## src/rtl/dffe_pipe_pkg.sv

```systemverilog
// dffe_pipe_pkg: shared constants and width helpers for the dffe_pipe
// elastic register pipeline.
package dffe_pipe_pkg;

  localparam int DEFAULT_W     = 8;
  localparam int DEFAULT_DEPTH = 4;

  // Bits needed to hold a count from 0 to depth inclusive (ceil(log2(depth+1))),
  // never less than one bit.
  function automatic int clog2_fill(input int depth);
    int bits;
    bits = 0;
    for (int k = depth; k > 0; k = k >> 1) begin
      bits++;
    end
    return (bits < 1) ? 1 : bits;
  endfunction

  // Fill counter width for the default depth.
  localparam int FILL_W = clog2_fill(DEFAULT_DEPTH);

endpackage

```

## src/rtl/dffe_pipe_stage.sv

```systemverilog
// dffe_pipe_stage: one enabled register stage of the elastic pipeline.
// It keeps a valid bit and a data word. It reports ready when it is empty
// or when the stage downstream is ready. It loads data only on valid words,
// so bubbles never toggle the data register.
// When DFFE_PIPE_SCLR_EN is defined, a synchronous clear input sclr is added.
module dffe_pipe_stage #(
  parameter int W = 8
) (
  input  logic         clk,
  input  logic         clrn,
  input  logic         ena,
`ifdef DFFE_PIPE_SCLR_EN
  input  logic         sclr,
`endif
  input  logic         up_valid,
  input  logic [W-1:0] up_data,
  input  logic         dn_rdy,
  output logic         rdy,
  output logic         v,
  output logic [W-1:0] r
);

  logic         v_q, v_d;
  logic [W-1:0] r_q, r_d;

  assign rdy = ~v_q | dn_rdy;
  assign v   = v_q;
  assign r   = r_q;

  // Next state: move when enabled and ready. Capture data only for a real word.
  always_comb begin
    v_d = v_q;
    r_d = r_q;
    if (ena && rdy) begin
      v_d = up_valid;
      if (up_valid) begin
        r_d = up_data;
      end
    end
`ifdef DFFE_PIPE_SCLR_EN
    if (sclr) begin
      v_d = 1'b0;
      r_d = '0;
    end
`endif
  end

  // State registers with asynchronous active-low clear.
  always_ff @(posedge clk or negedge clrn) begin
    if (!clrn) begin
      v_q <= 1'b0;
      r_q <= '0;
    end else begin
      v_q <= v_d;
      r_q <= r_d;
    end
  end

endmodule

```

## src/rtl/dffe_pipe.sv

```systemverilog
// dffe_pipe: elastic pipeline of DEPTH enabled register stages.
// It has valid/ready handshakes, bubble collapsing and a global enable.
// A combinational ready chain runs from out_ready back to in_ready.
// Optional build macro DFFE_PIPE_SCLR_EN adds the synchronous clear input sclr.
module dffe_pipe
  import dffe_pipe_pkg::*;
#(
  parameter int W     = 8,
  parameter int DEPTH = 4
) (
  input  logic                           clk,
  input  logic                           clrn,
  input  logic                           ena,
`ifdef DFFE_PIPE_SCLR_EN
  input  logic                           sclr,
`endif
  input  logic                           in_valid,
  output logic                           in_ready,
  input  logic [W-1:0]                   d,
  output logic                           out_valid,
  input  logic                           out_ready,
  output logic [W-1:0]                   q,
  output logic [clog2_fill(DEPTH)-1:0]   fill,
  output logic                           full,
  output logic                           empty
);

  localparam int FW = clog2_fill(DEPTH);

  logic          sclr_w;
  logic          accept, deliver;
  logic [FW-1:0] fill_q, fill_d;

`ifdef DFFE_PIPE_SCLR_EN
  assign sclr_w = sclr;
`else
  assign sclr_w = 1'b0;
`endif

  // Each stage keeps its chain signals local to its generate scope.
  // The ready chain therefore spans separate nets, not bits of one shared vector.
  for (genvar gi = 0; gi < DEPTH; gi++) begin : g_stage
    logic         up_valid;
    logic [W-1:0] up_data;
    logic         dn_rdy;
    logic         rdy;
    logic         v;
    logic [W-1:0] r;

    if (gi == 0) begin : g_head
      assign up_valid = in_valid;
      assign up_data  = d;
    end else begin : g_link
      assign up_valid = g_stage[gi-1].v;
      assign up_data  = g_stage[gi-1].r;
    end

    if (gi == DEPTH - 1) begin : g_tail
      assign dn_rdy = out_ready;
    end else begin : g_next
      assign dn_rdy = g_stage[gi+1].rdy;
    end

    dffe_pipe_stage #(.W(W)) u_stage (
      .clk      (clk),
      .clrn     (clrn),
      .ena      (ena),
`ifdef DFFE_PIPE_SCLR_EN
      .sclr     (sclr),
`endif
      .up_valid (up_valid),
      .up_data  (up_data),
      .dn_rdy   (dn_rdy),
      .rdy      (rdy),
      .v        (v),
      .r        (r)
    );
  end

  assign in_ready  = ena & g_stage[0].rdy & ~sclr_w;
  assign out_valid = ena & g_stage[DEPTH-1].v & ~sclr_w;
  assign q         = g_stage[DEPTH-1].r;

  assign accept  = in_valid & in_ready;
  assign deliver = out_valid & out_ready;

  // Occupancy tracks port transfers. A transfer on both ports leaves it unchanged.
  always_comb begin
    fill_d = fill_q;
    if (sclr_w) begin
      fill_d = '0;
    end else if (accept && !deliver) begin
      fill_d = fill_q + FW'(1);
    end else if (deliver && !accept) begin
      fill_d = fill_q - FW'(1);
    end
  end

  // Occupancy register with asynchronous active-low clear.
  always_ff @(posedge clk or negedge clrn) begin
    if (!clrn) begin
      fill_q <= '0;
    end else begin
      fill_q <= fill_d;
    end
  end

  assign fill  = fill_q;
  assign full  = (fill_q == FW'(DEPTH));
  assign empty = (fill_q == '0);

endmodule

```

## config.mk

```make
export PLATFORM = ihp-sg13g2
export DESIGN_NAME = dffe_pipe
export DESIGN_NICKNAME = d
export VERILOG_FILES = /design/src/rtl/dffe_pipe_pkg.sv /design/src/rtl/dffe_pipe_stage.sv /design/src/rtl/dffe_pipe.sv
export SDC_FILE = /design/constraint.sdc
export NUM_CORES = 1
export LEC_CHECK = 0
export CORE_MARGIN = 22
export CORE_UTILIZATION = 64
export DETAILED_ROUTE_END_ITERATION = 10
export DONT_BUFFER_PORTS = 1
export GPL_ROUTABILITY_DRIVEN = 0
export PLACE_DENSITY = 0.86
export SYNTH_ARGS = -nofsm -noshare
export SYNTH_HDL_FRONTEND = slang
export SYNTH_SLANG_ARGS = --single-unit
```

## constraint.sdc

```tcl
create_clock -name clk -period 1.56 [get_ports clk]
set_input_delay 0.312 -clock clk [delete_from_list [all_inputs] [get_ports clk]]
set_output_delay 0.312 -clock clk [all_outputs]
set_load 0.01 [all_outputs]
```

==> results, run 1 <==
- The clock tree from TritonCTS is done.
- The number of setup buffers added after CTS is 0.
- The DRC marker count from the first detailed-route iteration is 27.
- The number of standard-cell rows in the floorplan is 17.
- For this block, wires on Metal2 add up to approximately 1800 um.
- The buffer cell driving the clock tree root is sg13g2_buf_2.
- The maximum frequency from static timing analysis is 733 MHz.
- At the pin with the least slew margin, the transition time is 409 ps.
- Of all nets on the critical path, the largest fanout is 6.
- The total count of hold-check failures in the final report is 0.
- Summed over all layers, the routed wires come to 3610 um.
- The count of nets left with antenna violations once routing finished came out at 0.
- The number of max-fanout violations in the final report is 0.
- The longest clock path from root to sink contains 2 buffers.
- The chip height is 111 um.
- Dividing the detail-routed wire length by the instance count gives 30.1 um.
- The final routed DRC violation total is 0.
- STA classifies the critical path startpoint as a register.
- For this run, the number of Yosys warnings is 1.
- The worst setup path is of the register to output pin kind.
- The final-layout setup total negative slack is 0 ps.
- The synthesized instance count is 113.
- For this design, the sink count on the clock tree is 39.
- Setup violations remaining at the end of the flow were counted as 0.
- The final antenna diode count is 0.
- The half-perimeter wire length after detailed placement is 2660 um.
- At the later pin of the worst-skew pair, clock insertion delay measures 240 ps.
- The core box area is about 0.0043 sq mm.
- The Metal3 wirelength from detailed routing is 1770 um.
- The kind of end point of the critical path is an output pin.
- For this configuration, the core starts out at a cell density of 67.4%.
- Summed over all nets, wire length on Metal4 after detailed routing comes to 37 um.
- The number of antenna violations at the first check in global routing is 0.
- The clock period minus final worst setup slack is 1370 ps.
- The residual overflow from global routing is 0.
- The run finished with clean final reports.
- Setup repair after global routing left no endpoint under its margin.
- In the routed layout, each cell is associated on average with a via count of 6.63.
- The count of buffers from port buffering is 0.
- The arrival time of data at the critical path endpoint is 1050 ps.
- The average instance in the mapped netlist occupies between 20 and 30 sq um.
- The number of global-route vias before repair is 848.
- The clock-pin transition on the worst setup and hold timing paths is approximately 60 ps.
- The floorplan step defined a die boundary enclosing 0.0124 sq mm.
- The static leakage is 105 nW.
- The die extent in x is roughly 110 um.
- Counting every net in the synthesized netlist gives 126.
- The ratio of cells with drive above 1 in the final layout is 9.17%.
- The TritonCTS buffer count is 9.
- The final count of pins violating max slew is 0.
- The number of max-capacitance violations reported is 0.
- In the final layout, the multi-input gates occupy ~920 sq um.
- Cells fill 68.4% of the core in the end.
- The type of the worst min-delay path is input pin to async pin.
- The cell count after placement is 110.
- Entering global routing, the biggest net connects 40 pins.
- Headroom to the max-slew limit came out at 83.7%.
- The worst-case IR drop observed on VDD is 3.81 mV.
- Across the placement rows, the number of tap cells is 0.
- The finished layout holds 120 standard cells, fillers aside.
- The share of the clock period used by the worst path after layout is 87.5%.
- For this run, the register share of the synthesized area comes to 65.7%.
- The power per standard cell area is 885 mW/mm^2.
- The unique cell type count in the Yosys netlist is 21.
- The layout filler cell count is about 180.
- The sequential cell area is 0.00191 sq mm.
- Global routing used 4.43% of the available tracks.
- For this run, the post-layout net count is 134.
- The worst clock skew is 5.51 ps.
- The hold buffer count at CTS is 0.
- The post-CTS resize count is 0.
- Relative to the synthesized area, the layout overhead comes to 1.56%.
- STA puts the critical path data required time at 1250 ps.
- The via count is 795.
- The number of storage elements in the synthesis netlist is 39.
- The global-route wire length before repair is 5700 um.
- The depth of the CTS H-tree is 3.
- The boundary pin count is 28.
- In this run the cell area of the synthesized design comes to 0.00291 sq mm.
- Before antenna repair, the detailed router went through 4 iterations.
[placed cells by master (no fill, tap or decap), drive strengths merged, types with 3 or more instances in the layout]
cell type,n
nor3,3
nand2,5
xnor2,4
buf,11
inv,6
nand3,5
dfrbpq,39
a22oi,4
mux2,32
and2,3
[synthesized netlist by cell type]
| library cell | number | area [sq um] |
|---|---|---|
| sg13g2_nand2_1 | 4 | 29.0 |
| sg13g2_mux2_1 | 32 | 581 |
| sg13g2_buf_2 | 2 | 18.1 |
| sg13g2_and2_1 | 3 | 27.2 |
| sg13g2_a21o_1 | 1 | 12.7 |
| sg13g2_a21oi_1 | 1 | 9.07 |
| sg13g2_xnor2_1 | 4 | 58.1 |
| sg13g2_nand2_2 | 1 | 10.9 |
| sg13g2_and3_1 | 1 | 12.7 |
| sg13g2_nor2b_2 | 1 | 12.7 |
| sg13g2_nand2b_1 | 1 | 9.07 |
| sg13g2_nor3_1 | 3 | 27.2 |
| sg13g2_nand3_1 | 5 | 45.4 |
| sg13g2_buf_8 | 1 | 23.6 |
| sg13g2_a22oi_1 | 4 | 43.4 |
| sg13g2_dfrbpq_1 | 39 | 1910 |
| sg13g2_buf_1 | 2 | 14.5 |
| sg13g2_and4_1 | 1 | 14.5 |
| sg13g2_inv_1 | 5 | 27.2 |
| sg13g2_nand4_1 | 1 | 10.9 |
| sg13g2_nand3b_1 | 1 | 12.7 |
[area by class of cell]
type / count / share of cell area (%)
Clock inverter: 1 / 0.184
Sequential cell: 39 / 64.6
Clock buffer: 9 / 2.76
Inverter: 5 / 0.921
Multi-Input combinational cell: 64 / 31.0
Timing Repair Buffer: 2 / 0.491
[layer usage]
layer	GRT usage [%]	share of wire (%)
Metal2	11.3	50
Metal3	7.03	49
Metal4	0	1.0
Metal5	0	0
[worst max-delay path, stage by stage (launching register included)]
cell	delay, ps
sg13g2_dfrbpq_1	250
sg13g2_nor2b_2	150
sg13g2_nand4_1	240
sg13g2_and2_1	170
[power by group]
part	total (mW)	internal [mW]	switching [mW]
Sequential	2.01	1.82	0.194
Clock	0.308	0.115	0.193
Combinational	0.293	0.208	0.0846
Total	2.62	2.14	0.471
[stage by stage]
step	hold WS [ps]	setup slack [ps]	instance area (sq um)	power, mW
6_report	161	195	2960	2.62
5_1_grt	137	87.9	2960	2.73
4_1_cts	171	190	2960	2.64
3_5_place_dp	310	347	2870	2.34
3_3_place_gp	308	377	2870	2.32
2_1_floorplan	299	549	2910	2.25
[kinds of logic (layout without fill, tap and decap cells)]
| group | Yosys count | in the layout | synth area share, % |
|---|---|---|---|
| compound gates | 6 | 6 | 2.24 |
| simple gates | 22 | 22 | 7.29 |
| flops | 39 | 39 | 65.7 |
| buf+inv | 10 | 17 | 2.87 |
| mux | 32 | 32 | 20.0 |
| xor+xnor | 4 | 4 | 2.00 |
[state kept, by name, summed over array words and instances (netlist names)]
name               cells
fill                   3
g_stage.u_stage.r     32
g_stage.u_stage.v      4
[worst paths after layout]
path / start / endpoint / slack, ps / depth (start not counted)
worst max-delay path: g_stage[3].u_stage.v / in_ready / 190 / 3
worst min-delay path: clrn / fill[0] / 160 / 0
worst max register to register: g_stage[3].u_stage.v / g_stage[0].u_stage.r[5] / 330 / 5
worst min register to register: g_stage[0].u_stage.r[4] / g_stage[1].u_stage.r[4] / 320 / 1
max in group asynchronous: clrn / g_stage[3].u_stage.r[7] / 1370 / 0
min in group clk: d[2] / g_stage[0].u_stage.r[2] / 190 / 1
Note: power is estimated with default switching activity, not from simulation.
==> inputs of run 2 (changes only) <==
==> constraint.sdc (replaced) <==
create_clock -name clk -period 1.56 [get_ports clk]
set_input_delay 0.156 -clock clk [delete_from_list [all_inputs] [get_ports clk]]
set_output_delay 0.156 -clock clk [all_outputs]
set_load 0.01 [all_outputs]
==> results, run 2 (synthesis gave the netlist of run 1 again) <==
- The number of non-filler instances in the completed layout is 120 (unchanged).
- The number of global-route vias before repair is 834 (-1.7%).
- The largest vdd supply drop is 4.94 mV (+30%).
- The flip-flop count of the largest register, all copies and words added is 32 (unchanged).
- The via count is 787 (-1.0%).
- Setup repair after global routing left no endpoint under its margin.
- The post-CTS resize count was 0 (unchanged).
- The net switching fraction of the power came to 17.8% (-0.24 points).
- The final routed DRC violation total is 0 (unchanged).
- The final count of pins violating max slew is 0 (unchanged).
- The arrival time of data at the critical path endpoint came to 1320 ps (+270 ps).
- The length of the first detailed-routing pass in iterations was 4 (unchanged).
- The net load switching power was 0.464 mW (-1.5%).
- The critical-path maximum fanout is 8 (+2).
- The worst setup path is of the register to register kind.
- Leaving out fill and tap cells, the most frequent cells in the layout are 39 x sg13g2_dfrbpq_1, 32 x sg13g2_mux2_1, 9 x sg13g2_buf_2, 6 x sg13g2_inv_1, 5 x sg13g2_nand3_1.
- The power share of the clock group is 11.7% (about the same).
- The tree is rooted in a sg13g2_buf_2.
- The mean number of vias per cell was 6.56 (-1.0%).
- The total power is 2.61 mW (-0.23%).
- The half-perimeter wire length after detailed placement came to 2650 um (-0.32%).
- The core box area is 0.00432 sq mm (unchanged).
- The area growth from synthesis to layout is 1.87%.
- The initial cell density of the core is 67.4% (unchanged).
- The required time at the worst-slack endpoint came to 1670 ps (+420 ps).
- The residual overflow from global routing is 0 (unchanged).
- The overall track demand over capacity in global routing is 4.20% (-0.23 points).
- The internal power component was 2.15 mW (about the same).
- The total count of hold-check failures in the final report is 0 (unchanged).
- The clock insertion delay at the later pin of the skew report is 220 ps (-20 ps).
- The CTS sink count is 39 (unchanged).
- The cell count after placement came to 109 (-0.91%).
- The clock-pin transition on the worst setup and hold timing paths was 60 ps (about the same).
- The average wire length per cell after detail routing was 28.8 um (-4.3%).
- The cell area after layout is 0.00296 sq mm (+0.31%).
- The static leakage is 102 nW (-2.4%).
- The clock tree from TritonCTS is done.
- The number of antenna violations at the first check in global routing was 0 (unchanged).
- The worst clock skew came to 6.38 ps (+0.872 ps).
- The die extent in x is 111 um (unchanged).
- The final-layout setup total negative slack is 0 ps (unchanged).
- The wire length the detailed router placed on Metal2 was 1640 um (-8.7%).
- The maximum buffer depth of the clock tree is 2 (unchanged).
- The pin count of the biggest net entering global routing is 40 (unchanged).
- The hold buffer count at CTS is 0 (unchanged).
- The ratio of cells with drive above 1 in the final layout was 9.17% (unchanged).
- The flow ran to the end, and the final reports show no timing, DRC or antenna violations.
- The layout filler cell count is 185 (+2.2%).
- The buffer count from post-CTS setup fixing was 0 (unchanged).
- The share of the clock period used by the worst path after layout is 77.5% (-10 points).
- The power per standard cell area came to 880 mW/mm^2 (-0.54%).
- Leaving out fill and tap cells, the most frequent cell in the layout is sg13g2_dfrbpq_1.
- The depth of the CTS H-tree was 3 (unchanged).
- The number of max-fanout violations in the final report is 0 (unchanged).
- The worst-case hold slack came to 26.2 ps (-135 ps).
- The aggregate routed wire length is 3450 um (-4.3%).
- The TritonCTS buffer count came to 9 (unchanged).
- The chip height is 111 um (unchanged).
- The relative slew slack came to 82.2% (-1.5 points).
- The final antenna diode count is 0 (unchanged).
- The boundary pin count is 28 (unchanged).
- The number of max-capacitance violations reported came to 0 (unchanged).
- The portion of total power attributed to combinational logic is 11.2% (about the same).
- The die footprint is 0.0124 sq mm (unchanged).
- The kind of end point of the critical path is a register.
- The maximum frequency from static timing analysis was 828 MHz (+13%).
- The Metal4 wire length is 14 um (-62%).
- The Metal3 wirelength from detailed routing is 1800 um (+1.4%).
- The portion of total power attributed to sequential cells is 77.1% (about the same).
- The clock period minus final worst setup slack was 1210 ps (-157 ps).
- The core utilization of the finished layout is 68.7% (+0.21 points).
- The number of routed nets with antenna violations is 0 (unchanged).
- The number of well-tap cells placed was 0 (unchanged).
- The DRC marker count from the first detailed-route iteration came to 48 (+78%).
- The global-route wire length before repair is 5480 um (-3.8%).
- The setup slack of the critical path after layout is 352 ps (+157 ps).
- The number of nets in the finished design came to 134 (unchanged).
- The kind of start point of the critical path is a register.
- The post-placement worst setup slack came to 384 ps (+36.8 ps).
- The final-report setup violation count is 0 (unchanged).
- The min-delay analysis places its worst path in the category input pin to async pin.
- The number of standard-cell rows in the floorplan came to 17 (unchanged).
- The count of buffers from port buffering was 0 (unchanged).
- The total cell area at the placement stage is 0.00286 sq mm (-0.25%).
- The actual slew at the worst max-slew pin is 447 ps (+37.9 ps).
## run 2: final timing paths
path,depth (start not counted),endpoint,slack (ps),startpoint
min in group clk,1,g_stage[0].u_stage.r[0],50,d[0]
max in group asynchronous,1,fill[2],1150,clrn
hold / removal,0,fill[0],30,clrn
setup / recovery,5,g_stage[0].u_stage.r[2],350,g_stage[3].u_stage.v
hold reg to reg,1,g_stage[2].u_stage.r[7],320,g_stage[1].u_stage.r[7]
setup reg to reg,5,g_stage[0].u_stage.r[2],350,g_stage[3].u_stage.v
## run 2: power groups by stage
stage	Sequential (mW)	Combinational (mW)	Clock [mW]
2_1_floorplan	1.98	0.272	0
4_1_cts	2.03	0.295	0.315
3_3_place_gp	2.03	0.281	0
3_5_place_dp	2.05	0.292	0
6_report	2.01	0.294	0.305
5_1_grt	2.05	0.326	0.351
## run 2: metal layers
metal / global-route usage [%] / vias to the layer above / part of all wire, %
Metal2: 9.34 / 342 / 48
Metal3: 7.64 / 6 / 52
Metal4: 0 / 0 / 0.41
Metal1: - / 439 / -
Metal5: 0 / - / 0
## run 2: area by class of cell
type	instances	area [sq um]	share of cell area, %
Multi-Input combinational cell	64	916	30.9
Clock inverter	1	5.44	0.184
Timing Repair Buffer	2	23.6	0.796
Sequential cell	39	1910	64.4
Clock buffer	9	81.6	2.75
Inverter	5	27.2	0.918
## run 2: critical path: stages, from the launching register on
cell,delay (ps)
sg13g2_dfrbpq_1,240
sg13g2_nor2b_2,140
sg13g2_nand4_1,230
sg13g2_nand2_2,80
sg13g2_buf_1,200
sg13g2_mux2_1,200
==> inputs of run 3 (changes only) <==
--- a/config.mk
+++ b/config.mk
@@ -6,11 +6,11 @@
 export NUM_CORES = 1
 export LEC_CHECK = 0
 export CORE_MARGIN = 22
-export CORE_UTILIZATION = 64
+export CORE_UTILIZATION = 54
 export DETAILED_ROUTE_END_ITERATION = 10
 export DONT_BUFFER_PORTS = 1
 export GPL_ROUTABILITY_DRIVEN = 0
-export PLACE_DENSITY = 0.86
+export PLACE_DENSITY = 0.77
 export SYNTH_ARGS = -nofsm -noshare
 export SYNTH_HDL_FRONTEND = slang
 export SYNTH_SLANG_ARGS = --single-unit
==> constraint.sdc (replaced) <==
create_clock -name clk -period 1.1 [get_ports clk]
set_input_delay 0.11 -clock clk [delete_from_list [all_inputs] [get_ports clk]]
set_output_delay 0.11 -clock clk [all_outputs]
set_load 0.01 [all_outputs]
==> results, run 3 (synthesis gave the netlist of run 1 again) <==
- The core box area is 0.00524 sq mm (+21%).
- The final antenna diode count is 0 (unchanged).
- The number of routed nets with antenna violations is 0 (unchanged).
- In the layout the commonest cells are 38 x sg13g2_dfrbpq_1, 32 x sg13g2_mux2_1, 12 x sg13g2_dlygate4sd3_1, 11 x sg13g2_buf_4, 6 x sg13g2_inv_1.
- The worst-case hold slack came to 18.2 ps (-7.99 ps).
- The required time at the worst-slack endpoint is 990 ps (-680 ps).
- The ratio of cells with drive above 1 in the final layout came to 10.4% (+1.3 points).
- The setup slack of the critical path after layout is 94.1 ps (-258 ps).
- The initial cell density of the core came to 55.5% (-12 points).
- The tightest min-delay check is of the input pin to register type.
- The run finished, with violations left.
- The number of max-fanout violations in the final report is 1 (+1).
- The area growth from synthesis to layout is 11.0%.
- The pin count of the biggest net entering global routing was 25 (-38%).
- The final-layout setup total negative slack is 0 ps (unchanged).
- The power per standard cell area is 1210 mW/mm^2 (+37%).
- The TritonCTS buffer count was 9 (unchanged).
- The total count of hold-check failures in the final report is 0 (unchanged).
- The maximum frequency from static timing analysis is 994 MHz.
- The tree is rooted in a sg13g2_buf_4.
- The boundary pin count is 28 (unchanged).
- Setup repair after global routing left no endpoint under its margin.
- The mean number of vias per cell is 6.23 (-5.0%).
- The CTS sink count is 39 (unchanged).
- The clock-pin transition on the worst setup and hold timing paths is 40 ps (-20 ps).
- The most common cell after layout, fill and taps aside is sg13g2_dfrbpq_1.
- The number of standard-cell rows in the floorplan is 19 (+2).
- TritonCTS built the clock tree.
- The total power is 3.91 mW (+50%).
- The critical-path maximum fanout was 6 (-2).
- The count of buffers from port buffering came to 0 (unchanged).
- The largest stage delay on the critical path is 220 ps (-20 ps).
- The DRC marker count from the first detailed-route iteration is 30 (-38%).
- The arrival time of data at the critical path endpoint is 900 ps (-420 ps).
- The share of the clock period used by the worst path after layout is 91.4%.
- The worst setup path is launched from a register.
- The die footprint is 0.0138 sq mm (+11%).
- The chip height is 117 um (+5.4%).
- On the critical path the largest part of the delay comes from simple AND/OR/NAND/NOR gates.
- The final routed DRC violation total was 0 (unchanged).
- The via count was 835 (+6.1%).
- The signal on the critical path passes through nor2b_2 -> nand4_1 -> buf_1 -> and2_1.
- The portion of total power attributed to sequential cells is 73.2% (-3.9 points).
- The internal power component is 3.22 mW (+50%).
- The residual overflow from global routing is 0 (unchanged).
- The maximum buffer depth of the clock tree came to 2 (unchanged).
- The net load switching power is 0.693 mW (+49%).
- The length of the first detailed-routing pass in iterations came to 3 (-1).
- The global-route wire length before repair is 6030 um (+10%).
- The relative slew slack was 79.7% (-2.5 points).
- The kind of end point of the critical path is an output pin.
- The number of nets in the finished design is 148 (+10%).
- The net switching fraction of the power is 17.7% (-0.051 points).
- The number of well-tap cells placed is 0 (unchanged).
- The post-placement worst setup slack is 33.6 ps (-350 ps).
- The die extent in x is 117 um (+5.4%).
- The power share of the clock group was 15.1% (+3.4 points).
- The static leakage came to 152 nW (+49%).
- The actual slew at the worst max-slew pin is 509 ps (+62.9 ps).
- The average wire length per cell after detail routing came to 28.0 um (-2.6%).
- The clock insertion delay at the later pin of the skew report was 220 ps (about the same).
- The number of global-route vias before repair is 884 (+6.0%).
- The portion of total power attributed to combinational logic is 11.6% (+0.4 points).
- The critical path is of the register to output pin type.
- The flip-flop count of the largest register, all copies and words added is 32 (unchanged).
- The depth of the CTS H-tree is 3 (unchanged).
- The final-report setup violation count is 0 (unchanged).
- The worst clock skew is 5.12 ps (-1.26 ps).
- The final count of pins violating max slew is 0 (unchanged).
- The aggregate routed wire length is 3760 um (+8.8%).
- The number of buffer and inverter stages on the critical path is 1 (unchanged).
- The overall track demand over capacity in global routing is 4.16% (-0.038 points).
- The critical-path cell with the highest stage delay is sg13g2_dfrbpq_2.
- The number of max-capacitance violations reported is 0 (unchanged).
- The largest vdd supply drop is 4.58 mV (-7.3%).
- The clock period minus final worst setup slack is 1010 ps.
- The layout filler cell count came to 235 (+27%).
- The number of antenna violations at the first check in global routing is 0 (unchanged).
- The checks that failed: max-fanout violations.
- The half-perimeter wire length after detailed placement is 2660 um (+0.14%).
run 3: cell types whose count changed in the layout (fill, tap and decap cells not counted):
cell	previous run	this run
sg13g2_buf_1	1	2
sg13g2_dfrbpq_2	0	1
sg13g2_dlygate4sd3_1	1	12
sg13g2_buf_4	0	11
sg13g2_dfrbpq_1	39	38
sg13g2_buf_2	9	0
run 3: worst paths after layout:
| path | startpoint | endpoint | slack, ps | cells past startpoint |
|---|---|---|---|---|
| min reg2reg | g_stage[1].u_stage.r[2] | g_stage[2].u_stage.r[2] | 310 | 1 |
| max | g_stage[3].u_stage.v | in_ready | 90 | 4 |
| min in group asynchronous | clrn | g_stage[0].u_stage.r[0] | 410 | 1 |
| max reg2reg | g_stage[3].u_stage.v | g_stage[0].u_stage.r[2] | 100 | 6 |
| min | d[7] | g_stage[0].u_stage.r[7] | 20 | 1 |
| max in group asynchronous | clrn | g_stage[1].u_stage.r[1] | 240 | 1 |
run 3: routing by layer:
metal / routed length [um] / GRT usage [%] / vias to the layer above / part of all wire [%]
Metal1: - / - / 471 / -
Metal2: 1940 / 9.93 / 364 / 52
Metal3: 1820 / 7.05 / 0 / 48
Metal4: 0 / 0 / 0 / 0
Metal5: 0 / 0 / - / 0
run 3: through the flow:
stage               util (%)  cells  area [sq um]
detailed placement      54.8    110          2870
floorplan                  -    113          2910
global placement        54.8    110          2870
finish                  61.7    134          3230
global route            61.7    134          3230
CTS                     58.6    124          3070
run 3: cell type report:
class | count | area (sq um) | share of cell area (%)
clock buffer | 9 | 131 | 4.04
clock inverter | 1 | 5.44 | 0.168
inverter | 5 | 27.2 | 0.842
multi-input combinational | 64 | 916 | 28.4
sequential | 39 | 1910 | 59.2
timing repair buffer | 16 | 240 | 7.41
run 3: power groups by stage:
stage	registers (mW)	logic [mW]	clock network, mW
after global routing	2.93	0.502	0.663
after detailed placement	2.91	0.414	0
after CTS	2.89	0.432	0.610
after floorplan	2.80	0.386	0
final	2.86	0.455	0.592
after global placement	2.89	0.400	0
run 3: worst register-to-register path, stage delays in order (launching register included):
cell and delay (ps):
sg13g2_dfrbpq_2 220, sg13g2_nor2b_2 120, sg13g2_nand4_1 120, sg13g2_buf_1 100, sg13g2_nand2_2 40, sg13g2_buf_4 130
sg13g2_mux2_1 160
run 3: repair_timing:
item | 4_1_cts | 5_1_grt
setup buffers | 0 | 2
pin swaps | 1 | 1
endpoints found under the hold margin | 3 | 27
hold buffers | 4 | 8
gates resized for setup | 0 | 2
gates cloned | 0 | 0
setup endpoints to repair | 1 | 26
